$ cat config.mk
export PLATFORM = ihp-sg13g2
export DESIGN_NAME = load_store_unit_flat
export DESIGN_NICKNAME = d
export VERILOG_FILES = /design/src/rtl/lsu_pkg.sv /design/src/rtl/load_store_unit_if.sv /design/src/rtl/lsu_lane_align.sv /design/src/rtl/load_store_unit.sv /design/src/flat_wrapper.sv
export SDC_FILE = /design/constraint.sdc
export NUM_CORES = 1
export LEC_CHECK = 0
export BUFFER_PORTS_ARGS = -buffer_cell sg13g2_buf_2
export CAP_MARGIN = 20
export CORE_UTILIZATION = 60
export DETAILED_ROUTE_END_ITERATION = 8
export MAX_ROUTING_LAYER = Metal4
export PLACE_DENSITY = 0.84
export SYNTH_ARGS = -nofsm -noshare
export SYNTH_HDL_FRONTEND = slang
export SYNTH_HIERARCHICAL = 1
export SYNTH_SLANG_ARGS = --single-unit
$ cat constraint.sdc
create_clock -name clock -period 3.76 [get_ports clock]
set_input_delay 0.188 -clock clock [delete_from_list [all_inputs] [get_ports clock]]
set_output_delay 0.188 -clock clock [all_outputs]
set_load 0.1 [all_outputs]
$ cat src/rtl/lsu_pkg.sv
// lsu_pkg: shared types and helpers for load_store_unit.
//   - size encodings SZ_BYTE / SZ_HALF / SZ_WORD (SZ_ILL is the reserved code)
//   - FSM state type lsu_state_t and debug struct lsu_dbg_t
//   - lane_extract: pick a byte/half lane from a word and sign/zero extend it
//   - lane_merge:   replace a byte/half lane of a word with new store data
package lsu_pkg;

    localparam logic [1:0] SZ_BYTE = 2'b00;
    localparam logic [1:0] SZ_HALF = 2'b01;
    localparam logic [1:0] SZ_WORD = 2'b10;
    localparam logic [1:0] SZ_ILL  = 2'b11;

    typedef enum logic [2:0] {
        ST_IDLE      = 3'd0,
        ST_LOAD      = 3'd1,
        ST_STORE     = 3'd2,
        ST_RMW_READ  = 3'd3,
        ST_RMW_WRITE = 3'd4,
        ST_RESP      = 3'd5
    } lsu_state_t;

    typedef struct packed {
        lsu_state_t state;
        logic       write;   // latched direction of the request in flight
    } lsu_dbg_t;

    function automatic logic [31:0] lane_extract(input logic [31:0] word,
                                                 input logic [1:0]  size,
                                                 input logic [1:0]  off,
                                                 input logic        sgn);
        logic [7:0]  b;
        logic [15:0] h;
        logic [31:0] r;
        case (off)
            2'd0:    b = word[7:0];
            2'd1:    b = word[15:8];
            2'd2:    b = word[23:16];
            default: b = word[31:24];
        endcase
        h = off[1] ? word[31:16] : word[15:0];
        case (size)
            SZ_BYTE: r = {{24{sgn & b[7]}}, b};
            SZ_HALF: r = {{16{sgn & h[15]}}, h};
            default: r = word;
        endcase
        return r;
    endfunction

    function automatic logic [31:0] lane_merge(input logic [31:0] word,
                                               input logic [15:0] wdata,
                                               input logic [1:0]  size,
                                               input logic [1:0]  off);
        logic [31:0] r;
        r = word;
        if (size == SZ_BYTE) begin
            case (off)
                2'd0:    r[7:0]   = wdata[7:0];
                2'd1:    r[15:8]  = wdata[7:0];
                2'd2:    r[23:16] = wdata[7:0];
                default: r[31:24] = wdata[7:0];
            endcase
        end else if (size == SZ_HALF) begin
            if (off[1]) r[31:16] = wdata;
            else        r[15:0]  = wdata;
        end
        return r;
    endfunction

endpackage

$ cat src/rtl/load_store_unit_if.sv
// load_store_unit_if: pipeline-side request/response channel of the LSU.
//   Handshake: a transfer happens on a posedge where valid & ready are both 1;
//   valid never waits on ready, and the payload is only meaningful while valid=1.
//   master: the pipeline (drives req_*, resp_ready)
//   slave:  the load_store_unit (drives req_ready, resp_*)
interface load_store_unit_if #(parameter int ADDR_W = 32);
    logic              req_valid;
    logic              req_ready;
    logic              req_write;
    logic [1:0]        req_size;
    logic              req_signed;
    logic [ADDR_W-1:0] req_addr;
    logic [31:0]       req_wdata;
    logic              resp_valid;
    logic              resp_ready;
    logic [31:0]       resp_rdata;
    logic              resp_error;

    modport master (
        output req_valid, req_write, req_size, req_signed, req_addr, req_wdata, resp_ready,
        input  req_ready, resp_valid, resp_rdata, resp_error
    );

    modport slave (
        input  req_valid, req_write, req_size, req_signed, req_addr, req_wdata, resp_ready,
        output req_ready, resp_valid, resp_rdata, resp_error
    );
endinterface

$ cat src/rtl/lsu_lane_align.sv
// lsu_lane_align: combinational lane logic shared by the load and RMW paths.
//   rdata      in  word read from memory
//   size/off   in  latched access size and byte offset
//   sgn        in  sign-extend loads when 1
//   wdata      in  low 16 bits of the latched store data
//   load_data  out extracted and extended load result
//   merge_data out rdata with the addressed lane replaced by wdata
module lsu_lane_align
    import lsu_pkg::*;
(
    input  logic [31:0] rdata,
    input  logic [1:0]  size,
    input  logic [1:0]  off,
    input  logic        sgn,
    input  logic [15:0] wdata,
    output logic [31:0] load_data,
    output logic [31:0] merge_data
);
    assign load_data  = lane_extract(rdata, size, off, sgn);
    assign merge_data = lane_merge(rdata, wdata, size, off);
endmodule

$ cat src/rtl/load_store_unit.sv
// load_store_unit: initiator front end for a word-organised data memory.
//   clock, reset_n   single clock, synchronous active-low reset
//   bus              load_store_unit_if.slave request/response channel
//   mem_*            word address, write data, write/read strobes, read data
//   dbg              FSM state and latched direction
// Optional (macro LSU_PERF_COUNT_EN): perf_loads/perf_stores/perf_errors,
//   counting completed responses, updated when RESP hands back to IDLE.
// Sub-word stores take a read-modify-write pass; memory strobes are decoded
// from state only, so a reset always suppresses any pending write.
module load_store_unit
    import lsu_pkg::*;
#(
    parameter int DEPTH  = 128,
    parameter int ADDR_W = 32
)(
    input  logic               clock,
    input  logic               reset_n,
    load_store_unit_if.slave   bus,
    output logic [31:0]        mem_address,
    output logic [31:0]        mem_write_data,
    output logic               mem_write_enable,
    output logic               mem_read_enable,
    input  logic [31:0]        mem_read_data,
`ifdef LSU_PERF_COUNT_EN
    output logic [31:0]        perf_loads,
    output logic [31:0]        perf_stores,
    output logic [31:0]        perf_errors,
`endif
    output lsu_dbg_t           dbg
);
    localparam logic [ADDR_W-3:0] DEPTH_IDX = (ADDR_W-2)'(DEPTH);

    lsu_state_t        state;
    logic [ADDR_W-3:0] a_word;
    logic [1:0]        a_off;
    logic [1:0]        a_size;
    logic              a_signed;
    logic              a_write;
    logic [31:0]       a_wdata;
    logic [31:0]       merge_q;
    logic [31:0]       load_data;
    logic [31:0]       merge_data;
    logic              acc_err;

    // Error decode on the live request, used only at the acceptance edge.
    always_comb begin
        acc_err = 1'b0;
        case (bus.req_size)
            SZ_HALF: acc_err = bus.req_addr[0];
            SZ_WORD: acc_err = |bus.req_addr[1:0];
            SZ_ILL:  acc_err = 1'b1;
            default: acc_err = 1'b0;
        endcase
        if (bus.req_addr[ADDR_W-1:2] >= DEPTH_IDX) acc_err = 1'b1;
    end

    lsu_lane_align u_align (
        .rdata      (mem_read_data),
        .size       (a_size),
        .off        (a_off),
        .sgn        (a_signed),
        .wdata      (a_wdata[15:0]),
        .load_data  (load_data),
        .merge_data (merge_data)
    );

    assign bus.req_ready    = (state == ST_IDLE);
    assign mem_address      = 32'(a_word);
    assign mem_read_enable  = (state == ST_LOAD)  || (state == ST_RMW_READ);
    assign mem_write_enable = (state == ST_STORE) || (state == ST_RMW_WRITE);
    assign mem_write_data   = (state == ST_STORE) ? a_wdata : merge_q;
    assign dbg              = '{state: state, write: a_write};

    always_ff @(posedge clock) begin
        if (!reset_n) begin
            state          <= ST_IDLE;
            a_word         <= '0;
            a_off          <= '0;
            a_size         <= '0;
            a_signed       <= 1'b0;
            a_write        <= 1'b0;
            a_wdata        <= '0;
            merge_q        <= '0;
            bus.resp_valid <= 1'b0;
            bus.resp_rdata <= '0;
            bus.resp_error <= 1'b0;
`ifdef LSU_PERF_COUNT_EN
            perf_loads     <= '0;
            perf_stores    <= '0;
            perf_errors    <= '0;
`endif
        end else begin
            case (state)
                ST_IDLE: begin
                    if (bus.req_valid) begin
                        a_word   <= bus.req_addr[ADDR_W-1:2];
                        a_off    <= bus.req_addr[1:0];
                        a_size   <= bus.req_size;
                        a_signed <= bus.req_signed;
                        a_write  <= bus.req_write;
                        a_wdata  <= bus.req_wdata;
                        if (acc_err) begin
                            bus.resp_valid <= 1'b1;
                            bus.resp_rdata <= '0;
                            bus.resp_error <= 1'b1;
                            state          <= ST_RESP;
                        end else if (!bus.req_write) begin
                            state <= ST_LOAD;
                        end else if (bus.req_size == SZ_WORD) begin
                            state <= ST_STORE;
                        end else begin
                            state <= ST_RMW_READ;
                        end
                    end
                end
                ST_LOAD: begin
                    bus.resp_valid <= 1'b1;
                    bus.resp_rdata <= load_data;
                    bus.resp_error <= 1'b0;
                    state          <= ST_RESP;
                end
                ST_STORE, ST_RMW_WRITE: begin
                    bus.resp_valid <= 1'b1;
                    bus.resp_rdata <= '0;
                    bus.resp_error <= 1'b0;
                    state          <= ST_RESP;
                end
                ST_RMW_READ: begin
                    merge_q <= merge_data;
                    state   <= ST_RMW_WRITE;
                end
                ST_RESP: begin
                    if (bus.resp_ready) begin
                        bus.resp_valid <= 1'b0;
                        state          <= ST_IDLE;
`ifdef LSU_PERF_COUNT_EN
                        if (bus.resp_error) perf_errors <= perf_errors + 32'd1;
                        else if (a_write)   perf_stores <= perf_stores + 32'd1;
                        else                perf_loads  <= perf_loads + 32'd1;
`endif
                    end
                end
                default: state <= ST_IDLE;
            endcase
        end
    end
endmodule

$ cat src/flat_wrapper.sv
// flat-port wrapper written by rule: the top's interface ports become plain ports
module load_store_unit_flat import lsu_pkg::*;
#(
    parameter int DEPTH  = 128,
    parameter int ADDR_W = 32
)
  (clock, reset_n, mem_address, mem_write_data, mem_write_enable, mem_read_enable, mem_read_data, dbg, bus_req_valid, bus_req_write, bus_req_size, bus_req_signed, bus_req_addr, bus_req_wdata, bus_resp_ready, bus_req_ready, bus_resp_valid, bus_resp_rdata, bus_resp_error);
  load_store_unit_if #(.ADDR_W(ADDR_W)) bus_i ();
  input  logic clock;
  input  logic reset_n;
  output logic [31:0] mem_address;
  output logic [31:0] mem_write_data;
  output logic mem_write_enable;
  output logic mem_read_enable;
  input  logic [31:0] mem_read_data;
  output lsu_dbg_t dbg;
  input wire logic [$bits(bus_i.req_valid)-1:0] bus_req_valid;
  input wire logic [$bits(bus_i.req_write)-1:0] bus_req_write;
  input wire logic [$bits(bus_i.req_size)-1:0] bus_req_size;
  input wire logic [$bits(bus_i.req_signed)-1:0] bus_req_signed;
  input wire logic [$bits(bus_i.req_addr)-1:0] bus_req_addr;
  input wire logic [$bits(bus_i.req_wdata)-1:0] bus_req_wdata;
  input wire logic [$bits(bus_i.resp_ready)-1:0] bus_resp_ready;
  output wire logic [$bits(bus_i.req_ready)-1:0] bus_req_ready;
  output wire logic [$bits(bus_i.resp_valid)-1:0] bus_resp_valid;
  output wire logic [$bits(bus_i.resp_rdata)-1:0] bus_resp_rdata;
  output wire logic [$bits(bus_i.resp_error)-1:0] bus_resp_error;
  assign bus_i.req_valid = bus_req_valid;
  assign bus_i.req_write = bus_req_write;
  assign bus_i.req_size = bus_req_size;
  assign bus_i.req_signed = bus_req_signed;
  assign bus_i.req_addr = bus_req_addr;
  assign bus_i.req_wdata = bus_req_wdata;
  assign bus_i.resp_ready = bus_resp_ready;
  assign bus_req_ready = bus_i.req_ready;
  assign bus_resp_valid = bus_i.resp_valid;
  assign bus_resp_rdata = bus_i.resp_rdata;
  assign bus_resp_error = bus_i.resp_error;
  load_store_unit #(.DEPTH(DEPTH), .ADDR_W(ADDR_W)) u_core (.clock(clock), .reset_n(reset_n), .bus(bus_i), .mem_address(mem_address), .mem_write_data(mem_write_data), .mem_write_enable(mem_write_enable), .mem_read_enable(mem_read_enable), .mem_read_data(mem_read_data), .dbg(dbg));
endmodule
$ cat ihp-sg13g2_excerpts/config.mk
# Excerpt of ihp-sg13g2/config.mk
# A value set with ?= is a default, which the design's own settings replace.
export DONT_USE_CELLS += \
sg13g2_lgcp_1 \
sg13g2_sighold \
sg13g2_slgcp_1 \
sg13g2_dfrbp_2
export IO_PLACER_V ?= Metal2
export IO_PLACER_H ?= Metal3
export MIN_ROUTING_LAYER    ?= Metal2
export MAX_ROUTING_LAYER    ?= Metal5
$ cat ihp-sg13g2_excerpts/tech.lef
# Excerpt of ihp-sg13g2/lef/sg13g2_tech.lef
LAYER Metal2
  TYPE ROUTING ;
  DIRECTION VERTICAL ;
  PITCH 0.48 ;
  WIDTH 0.20 ;
END Metal2
LAYER Metal3
  TYPE ROUTING ;
  DIRECTION HORIZONTAL ;
  PITCH 0.42 ;
  WIDTH 0.20 ;
END Metal3
LAYER Metal4
  TYPE ROUTING ;
  DIRECTION VERTICAL ;
  PITCH 0.48 ;
  WIDTH 0.20 ;
END Metal4
LAYER Metal5
  TYPE ROUTING ;
  DIRECTION HORIZONTAL ;
  PITCH 0.42 ;
  WIDTH 0.20 ;
END Metal5
# Excerpt of ihp-sg13g2/lef/sg13g2_stdcell.lef
SITE CoreSite
  CLASS CORE ;
  SIZE 0.48 BY 3.78 ;
END CoreSite
$ cat ihp-sg13g2_excerpts/setRC.tcl
# Excerpt of ihp-sg13g2/setRC.tcl
# kohm/um and pF/um, for estimates until the routed wires are extracted.
set_layer_rc -layer Metal2 -resistance 2.53519E-03 -capacitance 1.69121E-04
set_layer_rc -layer Metal3 -resistance 1.54329E-03 -capacitance 1.82832E-04
set_layer_rc -layer Metal4 -resistance 6.31424E-04 -capacitance 1.66454E-04
set_layer_rc -layer Metal5 -resistance 6.84051E-04 -capacitance 8.57431E-05
set_wire_rc -signal -resistance 2.07259E-03 -capacitance 1.73072E-04
set_wire_rc -clock -resistance 2.48603E-03 -capacitance 1.44812E-04
$ cat ihp-sg13g2_excerpts/cells.lib
/* Parts of the Liberty data used for synthesis and timing (excerpt, values as in the source).
   Cells: for some kinds of gate, the type with the most total area after synthesis of the first
   run. It also covers part of the worst setup path after layout of the first run. Delay tables are
   given for some arcs of that path. Of an arc's conditions, only those that set its delay on the
   path are kept. Further tables are examples, with their first few index points only. Other cells,
   attributes and tables are omitted. */
/* ihp-sg13g2/lib/sg13g2_stdcell_typ_1p20V_25C.lib */
library (sg13g2_stdcell_typ_1p20V_25C) {
  delay_model : table_lookup;
  capacitive_load_unit (1,pf);
  leakage_power_unit : "1pW";
  time_unit : "1ns";
  voltage_unit : "1V";
  input_threshold_pct_fall : 50;
  input_threshold_pct_rise : 50;
  nom_temperature : 25;
  nom_voltage : 1.2;
  output_threshold_pct_fall : 50;
  output_threshold_pct_rise : 50;
  slew_lower_threshold_pct_fall : 20;
  slew_lower_threshold_pct_rise : 20;
  slew_upper_threshold_pct_fall : 80;
  slew_upper_threshold_pct_rise : 80;
  operating_conditions (sg13g2_stdcell_typ_1p20V_25C) {
    process : 1;
    temperature : 25;
    voltage : 1.2;
  }
  lu_table_template (TIMING_DELAY_7x7ds1) {
    variable_1 : input_net_transition;
    variable_2 : total_output_net_capacitance;
  }
  power_lut_template (passive_POWER_7x1ds1) {
    variable_1 : input_transition_time;
  }
  cell (sg13g2_a221oi_1) {
    area : 14.5152;
    cell_leakage_power : 157.856;
    pin (Y) {
      direction : "output";
      function : "!((A1*A2)+(B1*B2)+C1)";
    }
    pin (A1) {
      direction : "input";
      capacitance : 0.00296655;
    }
    pin (A2) {
      direction : "input";
      capacitance : 0.00300247;
    }
    pin (B1) {
      direction : "input";
      capacitance : 0.00292453;
    }
    pin (B2) {
      direction : "input";
      capacitance : 0.00302059;
    }
    pin (C1) {
      direction : "input";
      capacitance : 0.0028559;
    }
  }
  cell (sg13g2_and2_1) {
    area : 9.072;
    cell_leakage_power : 137.61;
    pin (X) {
      direction : "output";
      function : "(A*B)";
    }
    pin (A) {
      direction : "input";
      capacitance : 0.00254256;
    }
    pin (B) {
      direction : "input";
      capacitance : 0.00253612;
    }
  }
  cell (sg13g2_buf_1) {
    area : 7.2576;
    pin (X) {
      direction : "output";
      function : "A";
      timing () {
        related_pin : "A";
        timing_sense : positive_unate;
        timing_type : combinational;
        cell_rise (TIMING_DELAY_7x7ds1) {
          index_1 ("0.0186, 0.0966, 0.174, 0.3294, 0.6408, 1.263, 2.5074");
          index_2 ("0.001, 0.0234, 0.039, 0.0648, 0.108, 0.18, 0.3");
          values ( \
            "0.0497009, 0.115315, 0.158891, 0.230819, 0.350969, 0.551218, 0.884669", \
            "0.0829743, 0.149228, 0.192875, 0.26469, 0.385024, 0.585176, 0.91895", \
            "0.103788, 0.170779, 0.214343, 0.286279, 0.406452, 0.606907, 0.940268", \
            "0.132908, 0.202704, 0.246186, 0.317797, 0.437829, 0.63809, 0.971759", \
            "0.172056, 0.249008, 0.292117, 0.363637, 0.483223, 0.683356, 1.01661", \
            "0.224761, 0.315172, 0.358203, 0.429152, 0.5489, 0.747993, 1.08054", \
            "0.295565, 0.406667, 0.45348, 0.525325, 0.64542, 0.845755, 1.1786" \
          );
        }
      }
    }
    pin (A) {
      direction : "input";
      capacitance : 0.00226339;
    }
  }
  cell (sg13g2_dfrbpq_1) {
    area : 48.9888;
    cell_leakage_power : 510.516;
    pin (Q) {
      direction : "output";
      function : "IQ";
      timing () {
        related_pin : "CLK";
        timing_sense : non_unate;
        timing_type : rising_edge;
        cell_fall (TIMING_DELAY_7x7ds1) {
          index_1 ("0.0186, 0.0966, 0.174, 0.3294, 0.6408, 1.263, 2.5074");
          index_2 ("0.001, 0.0234, 0.039, 0.0648, 0.108, 0.18, 0.3");
          values ( \
            "0.154285, 0.209118, 0.243731, 0.300859, 0.396453, 0.555453, 0.820278", \
            "0.191894, 0.246853, 0.281603, 0.338701, 0.434144, 0.593605, 0.857955", \
            "0.217177, 0.272107, 0.306819, 0.363899, 0.459339, 0.618299, 0.883161", \
            "0.253708, 0.308658, 0.343414, 0.400468, 0.495945, 0.654813, 0.919667", \
            "0.304544, 0.359502, 0.394272, 0.451322, 0.546755, 0.705678, 0.97054", \
            "0.373717, 0.428682, 0.463415, 0.520528, 0.615938, 0.774976, 1.03977", \
            "0.460282, 0.51517, 0.549932, 0.607023, 0.702482, 0.861511, 1.12629" \
          );
        }
      }
    }
    pin (CLK) {
      direction : "input";
      capacitance : 0.00276968;
      internal_power () {
        rise_power (passive_POWER_7x1ds1) {
          index_1 ("0.0186, 0.0966, 0.174");
          values ( \
            "0.0110468, 0.0106605, 0.0106869" \
          );
        }
      }
    }
    pin (D) {
      direction : "input";
      capacitance : 0.00141962;
    }
    pin (RESET_B) {
      direction : "input";
      capacitance : 0.00508666;
    }
    ff (IQ,IQN) {
      clear : "RESET_B'";
      clocked_on : "CLK";
      next_state : "D";
    }
  }
  cell (sg13g2_mux2_1) {
    area : 18.144;
    cell_leakage_power : 246.339;
    pin (X) {
      direction : "output";
      function : "(!S*A0)+(S*A1)";
      timing () {
        related_pin : "S";
        timing_sense : negative_unate;
        timing_type : combinational;
        when : "(A0 * !A1)";
        cell_fall (TIMING_DELAY_7x7ds1) {
          index_1 ("0.0186, 0.0966, 0.174, 0.3294, 0.6408, 1.263, 2.5074");
          index_2 ("0.001, 0.0234, 0.039, 0.0648, 0.108, 0.18, 0.3");
          values ( \
            "0.138607, 0.204684, 0.240811, 0.299048, 0.395457, 0.555442, 0.821987", \
            "0.171992, 0.237997, 0.274246, 0.332492, 0.428918, 0.58914, 0.855724", \
            "0.193266, 0.259153, 0.295551, 0.353757, 0.450214, 0.610351, 0.876965", \
            "0.223782, 0.289763, 0.326061, 0.384371, 0.480781, 0.640974, 0.90745", \
            "0.268417, 0.334422, 0.370815, 0.429111, 0.525507, 0.685743, 0.952196", \
            "0.330238, 0.396961, 0.433315, 0.491585, 0.588106, 0.748273, 1.01484", \
            "0.412935, 0.481315, 0.517845, 0.576458, 0.672935, 0.833431, 1.0999" \
          );
        }
      }
    }
    pin (A0) {
      direction : "input";
      capacitance : 0.00278055;
    }
    pin (A1) {
      direction : "input";
      capacitance : 0.00288461;
    }
    pin (S) {
      direction : "input";
      capacitance : 0.00505031;
    }
  }
  cell (sg13g2_o21ai_1) {
    area : 9.072;
    cell_leakage_power : 126.64;
    pin (Y) {
      direction : "output";
      function : "!((A1+A2)*B1)";
    }
    pin (A1) {
      direction : "input";
      capacitance : 0.00337155;
    }
    pin (A2) {
      direction : "input";
      capacitance : 0.0033406;
    }
    pin (B1) {
      direction : "input";
      capacitance : 0.00320963;
    }
  }
}
# ---- Word level (Yosys, flattened, before mapping)
# Index checks and enable logic that the tools add are counted.
dict set report word_totals {
  regBits 137
  latchBits 0
  mem_bits_rw 0
  romBits 0
  out_inout_bits 105
  n_memories 0
}
dict set report classes {
  add_sub_neg 0
  multipliers 0
  div 0
  magnitude_cmp 1
  n_eq_ne 14
  shifts 0
  muxes 28
  bitwise_logic 2
  n_reduce_logical 17
}
# cell n
set ops {}
lappend ops {{$mux 32} 5}
lappend ops {{$pmux 32 s3} 1}
lappend ops {{$pmux 32 s2} 1}
lappend ops {{$mux 16} 3}
lappend ops {{$mux 8} 4}
lappend ops {{$ge 30x8->1 const B} 1}
lappend ops {{$pmux 8 s3} 1}
lappend ops {{$mux 3} 4}
lappend ops {{$pmux 3 s4} 1}
lappend ops {{$eq 2x1->1 const B} 3}
lappend ops {{$eq 2x2->1 const B} 3}
lappend ops {{$eq 3x2->1 const B} 2}
lappend ops {{$eq 3x3->1 const B} 2}
lappend ops {{$pmux 1 s3} 2}
lappend ops {{$reduce_and 3->1} 2}
lappend ops {{$reduce_bool 3->1} 2}
lappend ops {{$reduce_or 3->1} 2}
lappend ops {{$mux 1} 5}
lappend ops {{$logic_not 2->1} 2}
lappend ops {{$ne 2x2->1 const B} 2}
lappend ops {{$reduce_and 2->1} 2}
lappend ops {{$reduce_and 4->1} 1}
lappend ops {{$reduce_or 2->1} 2}
lappend ops {{$eq 3x1->1 const B} 1}
lappend ops {{other kinds (6)} 8}

# ---- Logic depth before layout (Yosys ltp)
# Gate-level depths: netlist of the first run.
dict set report logic_depth {
  depth_word 6
  depth_mapped 10
  mapped_depth_nobuf 7
}

# ---- Hierarchy
# Netlist of the first run, hierarchy kept.
# module n_inst cells_per_inst area_per_inst_um2 seq_area_each_um2
set by_module_without_submodules {}
lappend by_module_without_submodules {load_store_unit 1 647 13076.3 6711.5}
lappend by_module_without_submodules {lsu_lane_align 1 206 2114.7 0.0}

# ---- Worst setup path after synthesis of the first run
# OpenSTA, ideal clock, no wires.
dict set report synth_path {
  path_type {register -> register}
  startpoint {reg u_core.state[2]}
  endpoint {reg u_core.a_word[0]}
  setup_time_ns 0.117
  arrival_ns 1.848
  required_time_ns 3.643
  setup_slack_ns 1.794
  path_stages_with_launch 9
  synth_period_minus_slack_ns 1.966
  path_cell_list {dfrbpq_1 > buf_16 > nor3_2 > and2_1 > buf_8 > buf_16 > buf_16 > mux2_1 > and2_1}
}
dict set report synth_via {
  elab_chain_len 2
}
# item line
set synth_rtl {}
lappend synth_rtl {{start, declared} load_store_unit.sv:33} ;# lsu_state_t state;
lappend synth_rtl {{start signal, assigned} load_store_unit.sv:76} ;# state <= ST_IDLE;
lappend synth_rtl {{start signal, assigned} load_store_unit.sv:106} ;# state <= ST_RESP;
lappend synth_rtl {{start signal, assigned} load_store_unit.sv:108} ;# state <= ST_LOAD;
lappend synth_rtl {{$logic_not 3->1} --}
lappend synth_rtl {{via bus_req_ready} flat_wrapper.sv:24} ;# output wire logic [$bits(bus_i.req_ready)-1:0] bus_req_ready;
lappend synth_rtl {{$reduce_and 2->1 (no source line)} --}
lappend synth_rtl {{end signal, assigned} load_store_unit.sv:96} ;# a_word <= bus.req_addr[ADDR_W-1:2];
lappend synth_rtl {{end, declared} load_store_unit.sv:34} ;# logic [ADDR_W-3:0] a_word;
# The timed path passes the listed nets, and every way through them passes these cells.
# A chain may end at the register's enable or synchronous reset.

# ---- Worst setup path after layout of the first run
dict set report layout_path {
  startpoint {reg u_core.state[1]}
  endpoint {out mem_write_data[27]}
}
dict set report layout_via {
  elab_chain_len 2
}
# item line
set layout_rtl {}
lappend layout_rtl {{$eq 3x2->1} load_store_unit.sv:71} ;# assign mem_write_data = (state == ST_STORE) ? a_wdata : merge_q;
lappend layout_rtl {{$mux 32} load_store_unit.sv:71}
lappend layout_rtl {{end, declared} flat_wrapper.sv:12} ;# output logic [31:0] mem_write_data;
# No other way between the ends.

# ---- Use of the excerpt's cells after synthesis of the first run
# cell_type n area_um2
set synth_cells_by_type {}
lappend synth_cells_by_type {dfrbpq_1 137 6711.5}
lappend synth_cells_by_type {mux2_1 160 2903.0}
lappend synth_cells_by_type {and2_1 110 997.9}
lappend synth_cells_by_type {o21ai_1 77 698.5}
lappend synth_cells_by_type {a221oi_1 41 595.1}
lappend synth_cells_by_type {buf_1 44 319.3}
lappend synth_cells_by_type {{other types (30)} 284 2965.6}
lappend synth_cells_by_type {{all cells} 853 15191.1}

# ---- Cell delays on the worst setup path of the routed design of the first run
# Loads are pin plus wire capacitance. Wire resistance can move a delay away from a plain table lookup.
dict set report layout_launch {
  path_type {register -> output}
  launch_clk_at_ns 0.3686
}
# cell_type pins edges wire_delay_in_ns in_slew_ns load_cap_pF cell_delay_ns
set layout_path_arcs {}
lappend layout_path_arcs {dfrbpq_1 {CLK to Q} {rise to fall} 0.0000 0.0255 0.0120 0.1846}
lappend layout_path_arcs {buf_1 {A to X} {fall to fall} 0.0000 0.0452 0.0350 0.1453}
lappend layout_path_arcs {inv_1 {A to Y} {fall to rise} 0.0004 0.1137 0.0341 0.1662}
lappend layout_path_arcs {or3_1 {C to X} {rise to rise} 0.0002 0.1512 0.0454 0.2372}
lappend layout_path_arcs {buf_1 {A to X} {rise to rise} 0.0003 0.1898 0.0538 0.2583}
lappend layout_path_arcs {buf_1 {A to X} {rise to rise} 0.0009 0.2236 0.0519 0.2600}
lappend layout_path_arcs {mux2_1 {S to X} {rise to fall} 0.0010 0.2165 0.0085 0.2236}
lappend layout_path_arcs {buf_2 {A to X} {fall to fall} 0.0001 0.0495 0.1068 0.2030}
dict set report layout_capture {
  arrival_ns 2.0519
  required_time_ns 3.5720
  setup_slack_ns 1.5201
}

==> metrics.md, run 1 <==
| Metric | Value |
|---|---|
| Status | complete, but fails checks |
| Failing checks | fanout limit |
| CTS resizes | 0 |
| Area share of the largest cell type after synthesis | about 44% |
| Grt ovf | 0 |
| Tcrit/Tclk final | ~60% |
| Post-synthesis register bit count | approximately 140 |
| Seq/Total Area, Yosys | 44.18% |
| CTS Buf Count | a little under 50 |
| # DRC | 0 |
| Setup Crit Path Kind | reg2out |
| Cells after Synth | around 850 |
| Max-fanout violation count | 1 |
| Top-count cell post-synth | mux2_1 |
| Worst min-delay path category | in2reg |
| Initial drt markers | between 700 and 800 |
| Max-Cap Viols | 0 |
| Worst-skew pair later-pin latency | roughly 0.37 ns |
| Critical path required time | around 3.6 ns |
| Mean Syn Cell Area | approximately 18 um2 |
| Final Wtd Congestion | approximately 0.7 |
| CTS root buf | buf_8 |
| Fmax | between 0.4 and 0.5 GHz |
| RSZ-0062 raised after global routing | false |
| CTS max path bufs | 3 |
| Routed Antenna Nets | 0 |
| Postcts setup bufs | 0 |
| CP Capture Type | output pin |
| Setup tns final | 0 ns |
| Via/cell ratio | around 5.8 |
| Clock-pin transition on the worst setup and hold timing paths | approximately 0.03 ns |
| Synth warn | 5 |
| Leakage | between 400 and 500 nW |
| Crit start category | register |
| Commonest cells in the synthesized netlist | 160 x mux2_1, 137 x dfrbpq_1, 110 x and2_1, 77 x o21ai_1, 63 x inv_1 |
| Top post-synthesis cells by area | dfrbpq_1 44%, mux2_1 19%, and2_1 6.6% |
| N_taps | 0 |
| Area growth, synth to finish | 26.53% |
| DR WL/cell | approximately 28 um |
| Worst vdd ir | 0.003676 V |
| CTS Hold Bufs | 2 |
| First-pass GRT wire length | 52,720 um |
| Layout Skew | 0.009483 ns |
| Via count | about 7,400 |
| Cell taking the most area after synthesis | dfrbpq_1 |
| HPWL after detailed placement | between 20,000 and 30,000 um |
| Initial antenna violation count | 0 |
| Detailed-router iteration count before antenna repair | 5 |
| WHS | 0.08082 ns |
| Worst-path fanout max | 8 |
| DIE HEIGHT | 194.1 um |
| Buffers on Ports | slightly above 200 |
| Layout filler cell count | 986 |
| Mapped Area | roughly 0.015 mm2 |
| Worst slew pin tran | approximately 0.52 ns |
| Antenna diodes | 0 |
| Core Area | approximately 0.025 mm2 |
| Initial Util | between 60% and 70% |
| Main synth FF type | dfrbpq_1 |
| Library cells used by synthesis | 36 |
| Non-filler instance count after layout | between 1,000 and 1,500 |
| Layout Nets | ~1,400 |
| Rel. slew slack | between 70% and 80% |
| Die area | roughly 0.038 mm2 |
| Tot GR Track Use | between 15 and 20% |
| Row count | between 40 and 50 |
| Power per cell area | between 200 and 250 mW/mm2 |
| Vias in the first global route | around 7,600 |
| Slew Viols, Final | 0 |
| Clock Sinks | 137 |
| Min cycle time layout | 2.240 ns |
| Endpoints failing hold | 0 |
| Final setup vio count | 0 |
| Placed Instances | around 1,200 |
| Largest net degree at the start of global routing | 17 |
| Post-detailed-routing wire length | 35,010 um |
| I/O pins | 209 |
| Critical path arrival | 2.05 ns |
| Die width | 194.1 um |
| H-tree depth | 5 |
| TritonCTS clock tree | done |
| Layout cell share with drive strength beyond 1 | 21.06% |
-- placed cells by master, fill, tap and decap left out, types with 32 or more instances in the layout --
| cell type | instances |
|---|---|
| and3_1 | 32 |
| o21ai_1 | 77 |
| inv_1 | 72 |
| buf_2 | 206 |
| buf_1 | 94 |
| and2_1 | 110 |
| tiehi | 137 |
| dfrbpq_1 | 137 |
| buf_8 | 33 |
| mux2_1 | 160 |
| a21oi_1 | 34 |
| a221oi_1 | 41 |
-- cell type report --
cell class | instances | area [um2] | share of cell area [%]
clock buffer | 49 | 1504 | 7.825
multi-input combinational | 568 | 7014 | 36.49
timing repair buffer | 302 | 2584 | 13.44
clock inverter | 9 | 48.99 | 0.2549
sequential | 137 | 6711 | 34.92
inverter | 64 | 350.2 | 1.822
tie | 139 | 1009 | 5.248
-- logic make-up (layout without fill, tap and decap cells) --
| logic type | Yosys count | after routing | share of synthesized area, % |
|---|---|---|---|
| AND/OR/NAND/NOR | 229 | 229 | 14.52 |
| AO/OA/AOI/OAI | 177 | 177 | 12.34 |
| multiplexers | 160 | 160 | 19.11 |
| buffers and inverters | 146 | 424 | 9.555 |
| flip-flops | 137 | 137 | 44.18 |
| other | 2 | 139 | 0.09555 |
| XOR/XNOR | 2 | 2 | 0.1911 |
-- registers in the layout, indices dropped and copies added (netlist names) --
name,flops
u_core/a_wdata,32
u_core/bus.resp_rdata,32
u_core/merge_q,32
u_core/a_word,30
u_core/state,3
u_core/a_off,2
u_core/a_size,2
u_core/a_signed,1
u_core/a_write,1
u_core/bus.resp_error,1
u_core/bus.resp_valid,1
-- final timing paths --
check                                            from                         to  slack [ns]  cells after the start
worst max-delay path                  u_core/state[1]         mem_write_data[27]        1.52                      7
worst min register to register  u_core/bus.resp_error      u_core/bus.resp_error        0.30                      2
worst max register to register        u_core/state[1]  u_core/bus.resp_rdata[12]        1.92                      9
worst min-delay path                bus_req_wdata[21]         u_core/a_wdata[21]        0.08                      3
-- critical path, cell delays in order (launching register included) --
cell      delay, ns
dfrbpq_1       0.18
buf_1          0.15
inv_1          0.17
or3_1          0.24
buf_1          0.26
buf_1          0.26
mux2_1         0.22
buf_2          0.20
-- stage by stage --
step	power, mW	setup WS [ns]	util [%]	cell area (um2)
2_1_floorplan	2.509	1.794	-	16190
3_3_place_gp	2.601	1.979	71.84	17640
3_5_place_dp	2.609	1.918	71.84	17640
4_1_cts	4.406	1.509	78.30	19220
5_1_grt	4.527	1.355	78.30	19220
6_report	4.402	1.520	78.30	19220
-- per-layer routing --
metal / part of all wire [%] / up-vias / GRT usage, % / routed length (um)
Metal3: 43 / 344 / 19.13 / 15120
Metal5: 0 / - / - / 0
Metal2: 49 / 3218 / 30.64 / 17110
Metal4: 8.0 / 0 / 1.170 / 2787
Metal1: - / 3791 / - / -
-- where the power goes --
group	switching, mW	internal (mW)
Clock	0.530	1.27
Sequential	0.0302	2.05
Combinational	0.340	0.185
Total	0.900	3.50
(Power assumes the default switching activity.)
==> run 2, diff against run 1 <==
--- a/config.mk
+++ b/config.mk
@@ -7,10 +7,10 @@
 export LEC_CHECK = 0
 export BUFFER_PORTS_ARGS = -buffer_cell sg13g2_buf_2
 export CAP_MARGIN = 20
-export CORE_UTILIZATION = 60
+export CORE_UTILIZATION = 56
 export DETAILED_ROUTE_END_ITERATION = 8
 export MAX_ROUTING_LAYER = Metal4
-export PLACE_DENSITY = 0.84
+export PLACE_DENSITY = 0.79
 export SYNTH_ARGS = -nofsm -noshare
 export SYNTH_HDL_FRONTEND = slang
 export SYNTH_HIERARCHICAL = 1
==> constraint.sdc (replaced) <==
create_clock -name clock -period 2.3 [get_ports clock]
set_input_delay 0.115 -clock clock [delete_from_list [all_inputs] [get_ports clock]]
set_output_delay 0.115 -clock clock [all_outputs]
set_load 0.1 [all_outputs]
==> metrics.md, run 2 (same netlist as run 1, synthesis figures left out) <==
| Metric | Value |
|---|---|
| Worst-path fanout max | 8 |
| Internal | roughly 5.8 mW |
| WHS | ~0.011 ns |
| Setup tns final | 0 ns |
| Psw | ~1.5 mW |
| Buffers on Ports | 206 |
| Initial drt markers | ~640 |
| Critical path required time | 2.18 ns |
| Endpoints failing hold | 0 |
| CTS resizes | 0 |
| I/O pins | about 210 |
| Initial antenna violation count | 0 |
| Row count | 43 |
| Postcts setup bufs | 0 |
| Clock power frac | roughly 40% |
| Rel. slew slack | between 70% and 80% |
| Layout Nets | approximately 1,400 |
| Via count | ~7,600 |
| H-tree depth | 5 |
| Detailed-router iteration count before antenna repair | 5 |
| Grt ovf | 0 |
| DIE HEIGHT | around 200 um |
| CTS max path bufs | 3 |
| Via/cell ratio | 5.798 |
| Layout cell share with drive strength beyond 1 | approximately a fifth |
| Most frequent cells in the layout | 207 x buf_2, 160 x mux2_1, 137 x dfrbpq_1, 137 x tiehi, 110 x and2_1 |
| R2R Path End | u_core/a_word[4] |
| Routed Antenna Nets | 0 |
| Worst Setup SP | u_core/state[2] |
| RSZ-0062 raised after global routing | false |
| Top flop regs | u_core/a_wdata (32), u_core/bus.resp_rdata (32), u_core/merge_q (32) |
| Core Area | between 0.02 and 0.03 mm2 |
| Switching share of power | between 20 and 25% |
| Max-fanout violation count | 1 |
| Post-detailed-routing wire length | 36,610 um |
| Final setup vio count | 0 |
| Comb pwr share | between 10% and 20% |
| Status | complete, but fails checks |
| First-pass GRT wire length | about 54,000 um |
| Clock-pin transition on the worst setup and hold timing paths | roughly 0.030 ns |
| Critical path arrival | between 1.5 and 2 ns |
| Metal3 wire len | 15,650 um |
| Die width | about 200 um |
| Clock Sinks | around 140 |
| Failing checks | fanout limit |
| Final Wtd Congestion | a little over 0.7 |
| Area growth, synth to finish | 31.12% |
| TritonCTS clock tree | done |
| Tcrit/Tclk final | 85.66% |
| Reg-to-reg startpoint | u_core/state[0] |
| R2R setup slack | about 0.65 ns |
| Max-Cap Viols | 0 |
| Worst r2r path cells | 8 |
| Commonest non-fill, non-tap cell in the layout | buf_2 |
| HPWL after detailed placement | between 20,000 and 30,000 um |
| Metal2 wire length | 18,710 um |
| DR WL/cell | approximately 28 um |
| Initial Util | between 50% and 60% |
| CTS Buf Count | 49 |
| Power Total | between 7 and 8 mW |
| Min cycle time layout | 1.970 ns |
| Largest net degree at the start of global routing | 17 |
| Setup Crit Path Kind | reg2out |
| Tot GR Track Use | between 10% and 20% |
| Reg power frac | around 47% |
| N_taps | 0 |
| Fmax | roughly 0.5 GHz |
| # DRC | 0 |
| Layout Skew | 0.01100 ns |
| CP Capture Type | output pin |
| Leakage | ~570 nW |
| Worst-skew pair later-pin latency | 0.37 ns |
| Die area | approximately 0.040 mm2 |
| Metal4 WL post-DR | 2248 um |
| Worst min-delay path category | in2reg |
| Crit start category | register |
| CTS root buf | buf_8 |
| Antenna diodes | 0 |
| Power per cell area | 364.6 mW/mm2 |
| Worst vdd ir | 0.005609 V |
| Worst slew pin tran | approximately 0.58 ns |
| Vias in the first global route | between 7,000 and 8,000 |
| Slew Viols, Final | 0 |
| Crit path capture | mem_write_data[30] |
run 2: changes by cell type in the layout (fill, tap and decap cells not counted):
| cell | previous run | this run |
|---|---|---|
| dlygate4sd3_1 | 2 | 38 |
| buf_1 | 94 | 108 |
| buf_2 | 206 | 207 |
run 2: power groups by stage:
stage          logic [mW]  clock network (mW)  registers (mW)
2_1_floorplan       0.509                   0            3.59
3_3_place_gp        0.840                   0            3.42
3_5_place_dp        0.849                   0            3.42
4_1_cts             0.883                2.97            3.40
5_1_grt             0.970                3.09            3.41
6_report            0.909                2.95            3.40
run 2: how the worst min path moves through the flow:
stage                                  to                   from  slack [ns]  depth (start not counted)
floorplan                 u_core/state[1]          bus_req_write        0.20                          2
global placement    u_core/bus.resp_error  u_core/bus.resp_error        0.29                          2
detailed placement  u_core/bus.resp_error  u_core/bus.resp_error        0.28                          2
CTS                     u_core/a_wdata[0]       bus_req_wdata[0]      0.0008                          3
global route            u_core/a_word[18]       bus_req_addr[20]      0.0005                          3
finish                  u_core/a_wdata[0]       bus_req_wdata[0]        0.01                          3
run 2: stage by stage:
stage	utilization [%]	area (um2)	worst slack (ns)	cells
after floorplan	-	16190	0.3345	990
after global placement	66.51	17750	0.7519	1223
after detailed placement	66.51	17750	0.6953	1223
after CTS	73.98	19740	0.2886	1308
after global routing	74.66	19920	0.1633	1319
final	74.66	19920	0.3297	1319
run 2: layout make-up:
| class | count | area, um2 |
|---|---|---|
| Timing Repair Buffer | 353 | 3282 |
| Clock buffer | 49 | 1504 |
| Inverter | 64 | 350.2 |
| Tie cell | 139 | 1009 |
| Multi-Input combinational cell | 568 | 7014 |
| Sequential cell | 137 | 6711 |
| Fill cell | 1151 | 6762 |
| Clock inverter | 9 | 48.99 |
run 2: worst max-delay path: stages (launching register included):
cell and delay, ns:
dfrbpq_1 0.18, buf_1 0.16, or3_1 0.22, buf_1 0.22, buf_1 0.27, mux2_1 0.24
buf_2 0.20
run 2: layer usage:
layer | global-route usage (%) | part of all wire (%) | vias to the layer above
Metal4 | 0.7346 | 6.1 | 0
Metal2 | 30.45 | 51 | 3425
Metal1 | - | - | 3899
Metal5 | - | 0 | -
Metal3 | 18.33 | 43 | 323
run 2: what timing repair did:
item | in CTS | in global routing
hold buffers | 27 | 11
endpoints found under the setup margin | 0 | 0
hold endpoints to repair | 27 | 11
==> run 3, diff against run 2 <==
--- a/config.mk
+++ b/config.mk
@@ -7,10 +7,10 @@
 export LEC_CHECK = 0
 export BUFFER_PORTS_ARGS = -buffer_cell sg13g2_buf_2
 export CAP_MARGIN = 20
-export CORE_UTILIZATION = 56
+export CORE_UTILIZATION = 60
 export DETAILED_ROUTE_END_ITERATION = 8
 export MAX_ROUTING_LAYER = Metal4
-export PLACE_DENSITY = 0.79
+export PLACE_DENSITY = 0.84
 export SYNTH_ARGS = -nofsm -noshare
 export SYNTH_HDL_FRONTEND = slang
 export SYNTH_HIERARCHICAL = 1
==> constraint.sdc (replaced) <==
create_clock -name clock -period 2.5 [get_ports clock]
set_input_delay 0.125 -clock clock [delete_from_list [all_inputs] [get_ports clock]]
set_output_delay 0.125 -clock clock [all_outputs]
set_load 0.1 [all_outputs]
==> metrics.md, run 3 (same netlist as run 1, synthesis figures left out) <==
| Metric | Value |
|---|---|
| Setup tns final | 0 ns |
| Vias in the first global route | about 7,700 |
| Crit start category | register |
| Top flop regs | u_core/a_wdata (32), u_core/bus.resp_rdata (32), u_core/merge_q (32) |
| R2R Path End | u_core/bus.resp_rdata[20] |
| N_taps | 0 |
| R2R setup slack | 0.85 ns |
| Worst Setup SP | u_core/state[1] |
| Critical path arrival | ~2.1 ns |
| Most frequent cells in the layout | 208 x buf_2, 160 x mux2_1, 137 x dfrbpq_1, 137 x tiehi, 110 x and2_1 |
| I/O pins | between 200 and 250 |
| Critical path required time | between 2 and 2.5 ns |
| Via count | approximately 7,800 |
| Layout Nets | around 1,400 |
| Max-fanout violation count | 1 |
| Initial antenna violation count | 0 |
| Post-detailed-routing wire length | between 30,000 and 40,000 um |
| Layout cell share with drive strength beyond 1 | between 20% and 30% |
| Commonest non-fill, non-tap cell in the layout | buf_2 |
| CP Capture Type | output pin |
| First-pass GRT wire length | around 55,000 um |
| H-tree depth | 5 |
| Crit path capture | mem_write_data[25] |
| Crit-path slowest cell | or3_1 |
| Layout filler cell count | a little under 1,000 |
| CTS root buf | buf_8 |
| Detailed-router iteration count before antenna repair | 5 |
| Setup Crit Path Kind | reg2out |
| Initial drt markers | between 600 and 700 |
| Area growth, synth to finish | 28.96% |
| DIE HEIGHT | a little under 200 um |
| Via/cell ratio | around 6.0 |
| Largest net degree at the start of global routing | 17 |
| CTS resizes | 0 |
| Initial Util | roughly three fifths |
| Non-filler instance count after layout | between 1,000 and 1,500 |
| Min cycle time layout | ~2.2 ns |
| Power per cell area | about 340 mW/mm2 |
| Buffers on Ports | between 200 and 250 |
| Fmax | 0.4525 GHz |
| Worst slew pin tran | ~0.63 ns |
| Clock Sinks | between 100 and 150 |
| Max-Cap Viols | 0 |
| Worst min-delay path category | in2reg |
| Clock-pin transition on the worst setup and hold timing paths | approximately 0.03 ns |
| Worst vdd ir | about 0.0096 V |
| Failing checks | fanout limit |
| Tot GR Track Use | 17.93% |
| Reg-to-reg startpoint | u_core/state[2] |
| Tcrit/Tclk final | between 80% and 90% |
| Worst-path fanout max | 8 |
| Crit path cell chain | buf_1, inv_1, or3_1, buf_1, buf_1, mux2_1, buf_2 |
| Endpoints failing hold | 0 |
| # DRC | 0 |
| DR WL/cell | 28.75 um |
| WHS | slightly below 0.02 ns |
| Worst-skew pair later-pin latency | roughly 0.37 ns |
| Grt ovf | 0 |
| Postcts setup bufs | 0 |
| Die area | about 0.038 mm2 |
| Crit path largest cell delay | ~0.27 ns |
| Slew Viols, Final | 0 |
| CTS max path bufs | 3 |
| HPWL after detailed placement | around 28,000 um |
| Routed Antenna Nets | 0 |
| Status | complete, but fails checks |
| Final Wtd Congestion | a little over 0.7 |
| Row count | approximately 40 |
| Antenna diodes | 0 |
| CTS Hold Bufs | 10 |
| Worst r2r path cells | 6 |
| Leakage | roughly 460 nW |
| Die width | roughly 190 um |
| CTS Buf Count | ~50 |
| Core Area | approximately 0.025 mm2 |
| Most common cell on crit path | buf_1 |
| Final setup vio count | 0 |
| Rel. slew slack | between 70% and 80% |
| Placed Instances | 1,218 |
| TritonCTS clock tree | done |
| Layout Skew | approximately 0.0095 ns |
| RSZ-0062 raised after global routing | false |
==> run 3: cell count changes in the layout (fill, tap and decap cells not counted), sizes merged <==
| cell | change |
|---|---|
| buf | -5 |
| dlygate4sd3 | -18 |
==> run 3: layout make-up <==
cell class	instances	area [um2]	share of cell area [%]
flip-flops and latches	137	6711	34.26
inverters	64	350.2	1.787
multi-input cells	568	7014	35.80
tie cells	139	1009	5.149
clock buffers	49	1504	7.677
clock inverters	9	48.99	0.2500
repair buffers	330	2954	15.08
==> run 3: power breakdown <==
part	switching [mW]	total [mW]	internal, mW
registers	0.0469	3.13	3.08
clock network	0.809	2.72	1.91
logic	0.521	0.819	0.298
==> run 3: worst min path at each step <==
stage | start | to | slack, ns | cells after the start
final | bus_req_wdata[7] | u_core/a_wdata[7] | 0.02 | 3
after global routing | bus_req_wdata[19] | u_core/a_wdata[19] | 0.001 | 3
after CTS | bus_req_wdata[21] | u_core/a_wdata[21] | 0.0004 | 3
after detailed placement | u_core/bus.resp_error | u_core/bus.resp_error | 0.29 | 2
after global placement | u_core/bus.resp_error | u_core/bus.resp_error | 0.28 | 2
after floorplan | bus_req_write | u_core/state[1] | 0.21 | 2
==> run 3: layer usage <==
metal   share of wire [%]  routed length, um  track usage (%)
Metal5                  0                  0                -
Metal4                7.5               2792           0.7684
Metal3                 42              15800            19.42
Metal2                 50              18670            33.21
==> run 3: worst max-delay path, delay by kind of cell, from the launching register on <==
| family | cells | cell delay [ns] |
|---|---|---|
| buf+inv | 5 | 1.01 |
| flops | 1 | 0.23 |
| mux | 1 | 0.20 |
| simple gates | 1 | 0.27 |
==> run 3: metrics by stage <==
step / setup WS (ns) / util, % / instance area [um2] / power, mW
6_report: 0.2899 / 79.81 / 19590 / 6.663
5_1_grt: 0.1801 / 79.81 / 19590 / 6.836
3_3_place_gp: 0.8750 / 72.15 / 17710 / 3.919
4_1_cts: 0.3111 / 79.14 / 19430 / 6.649
3_5_place_dp: 0.7740 / 72.15 / 17710 / 3.930
2_1_floorplan: 0.5345 / - / 16190 / 3.774
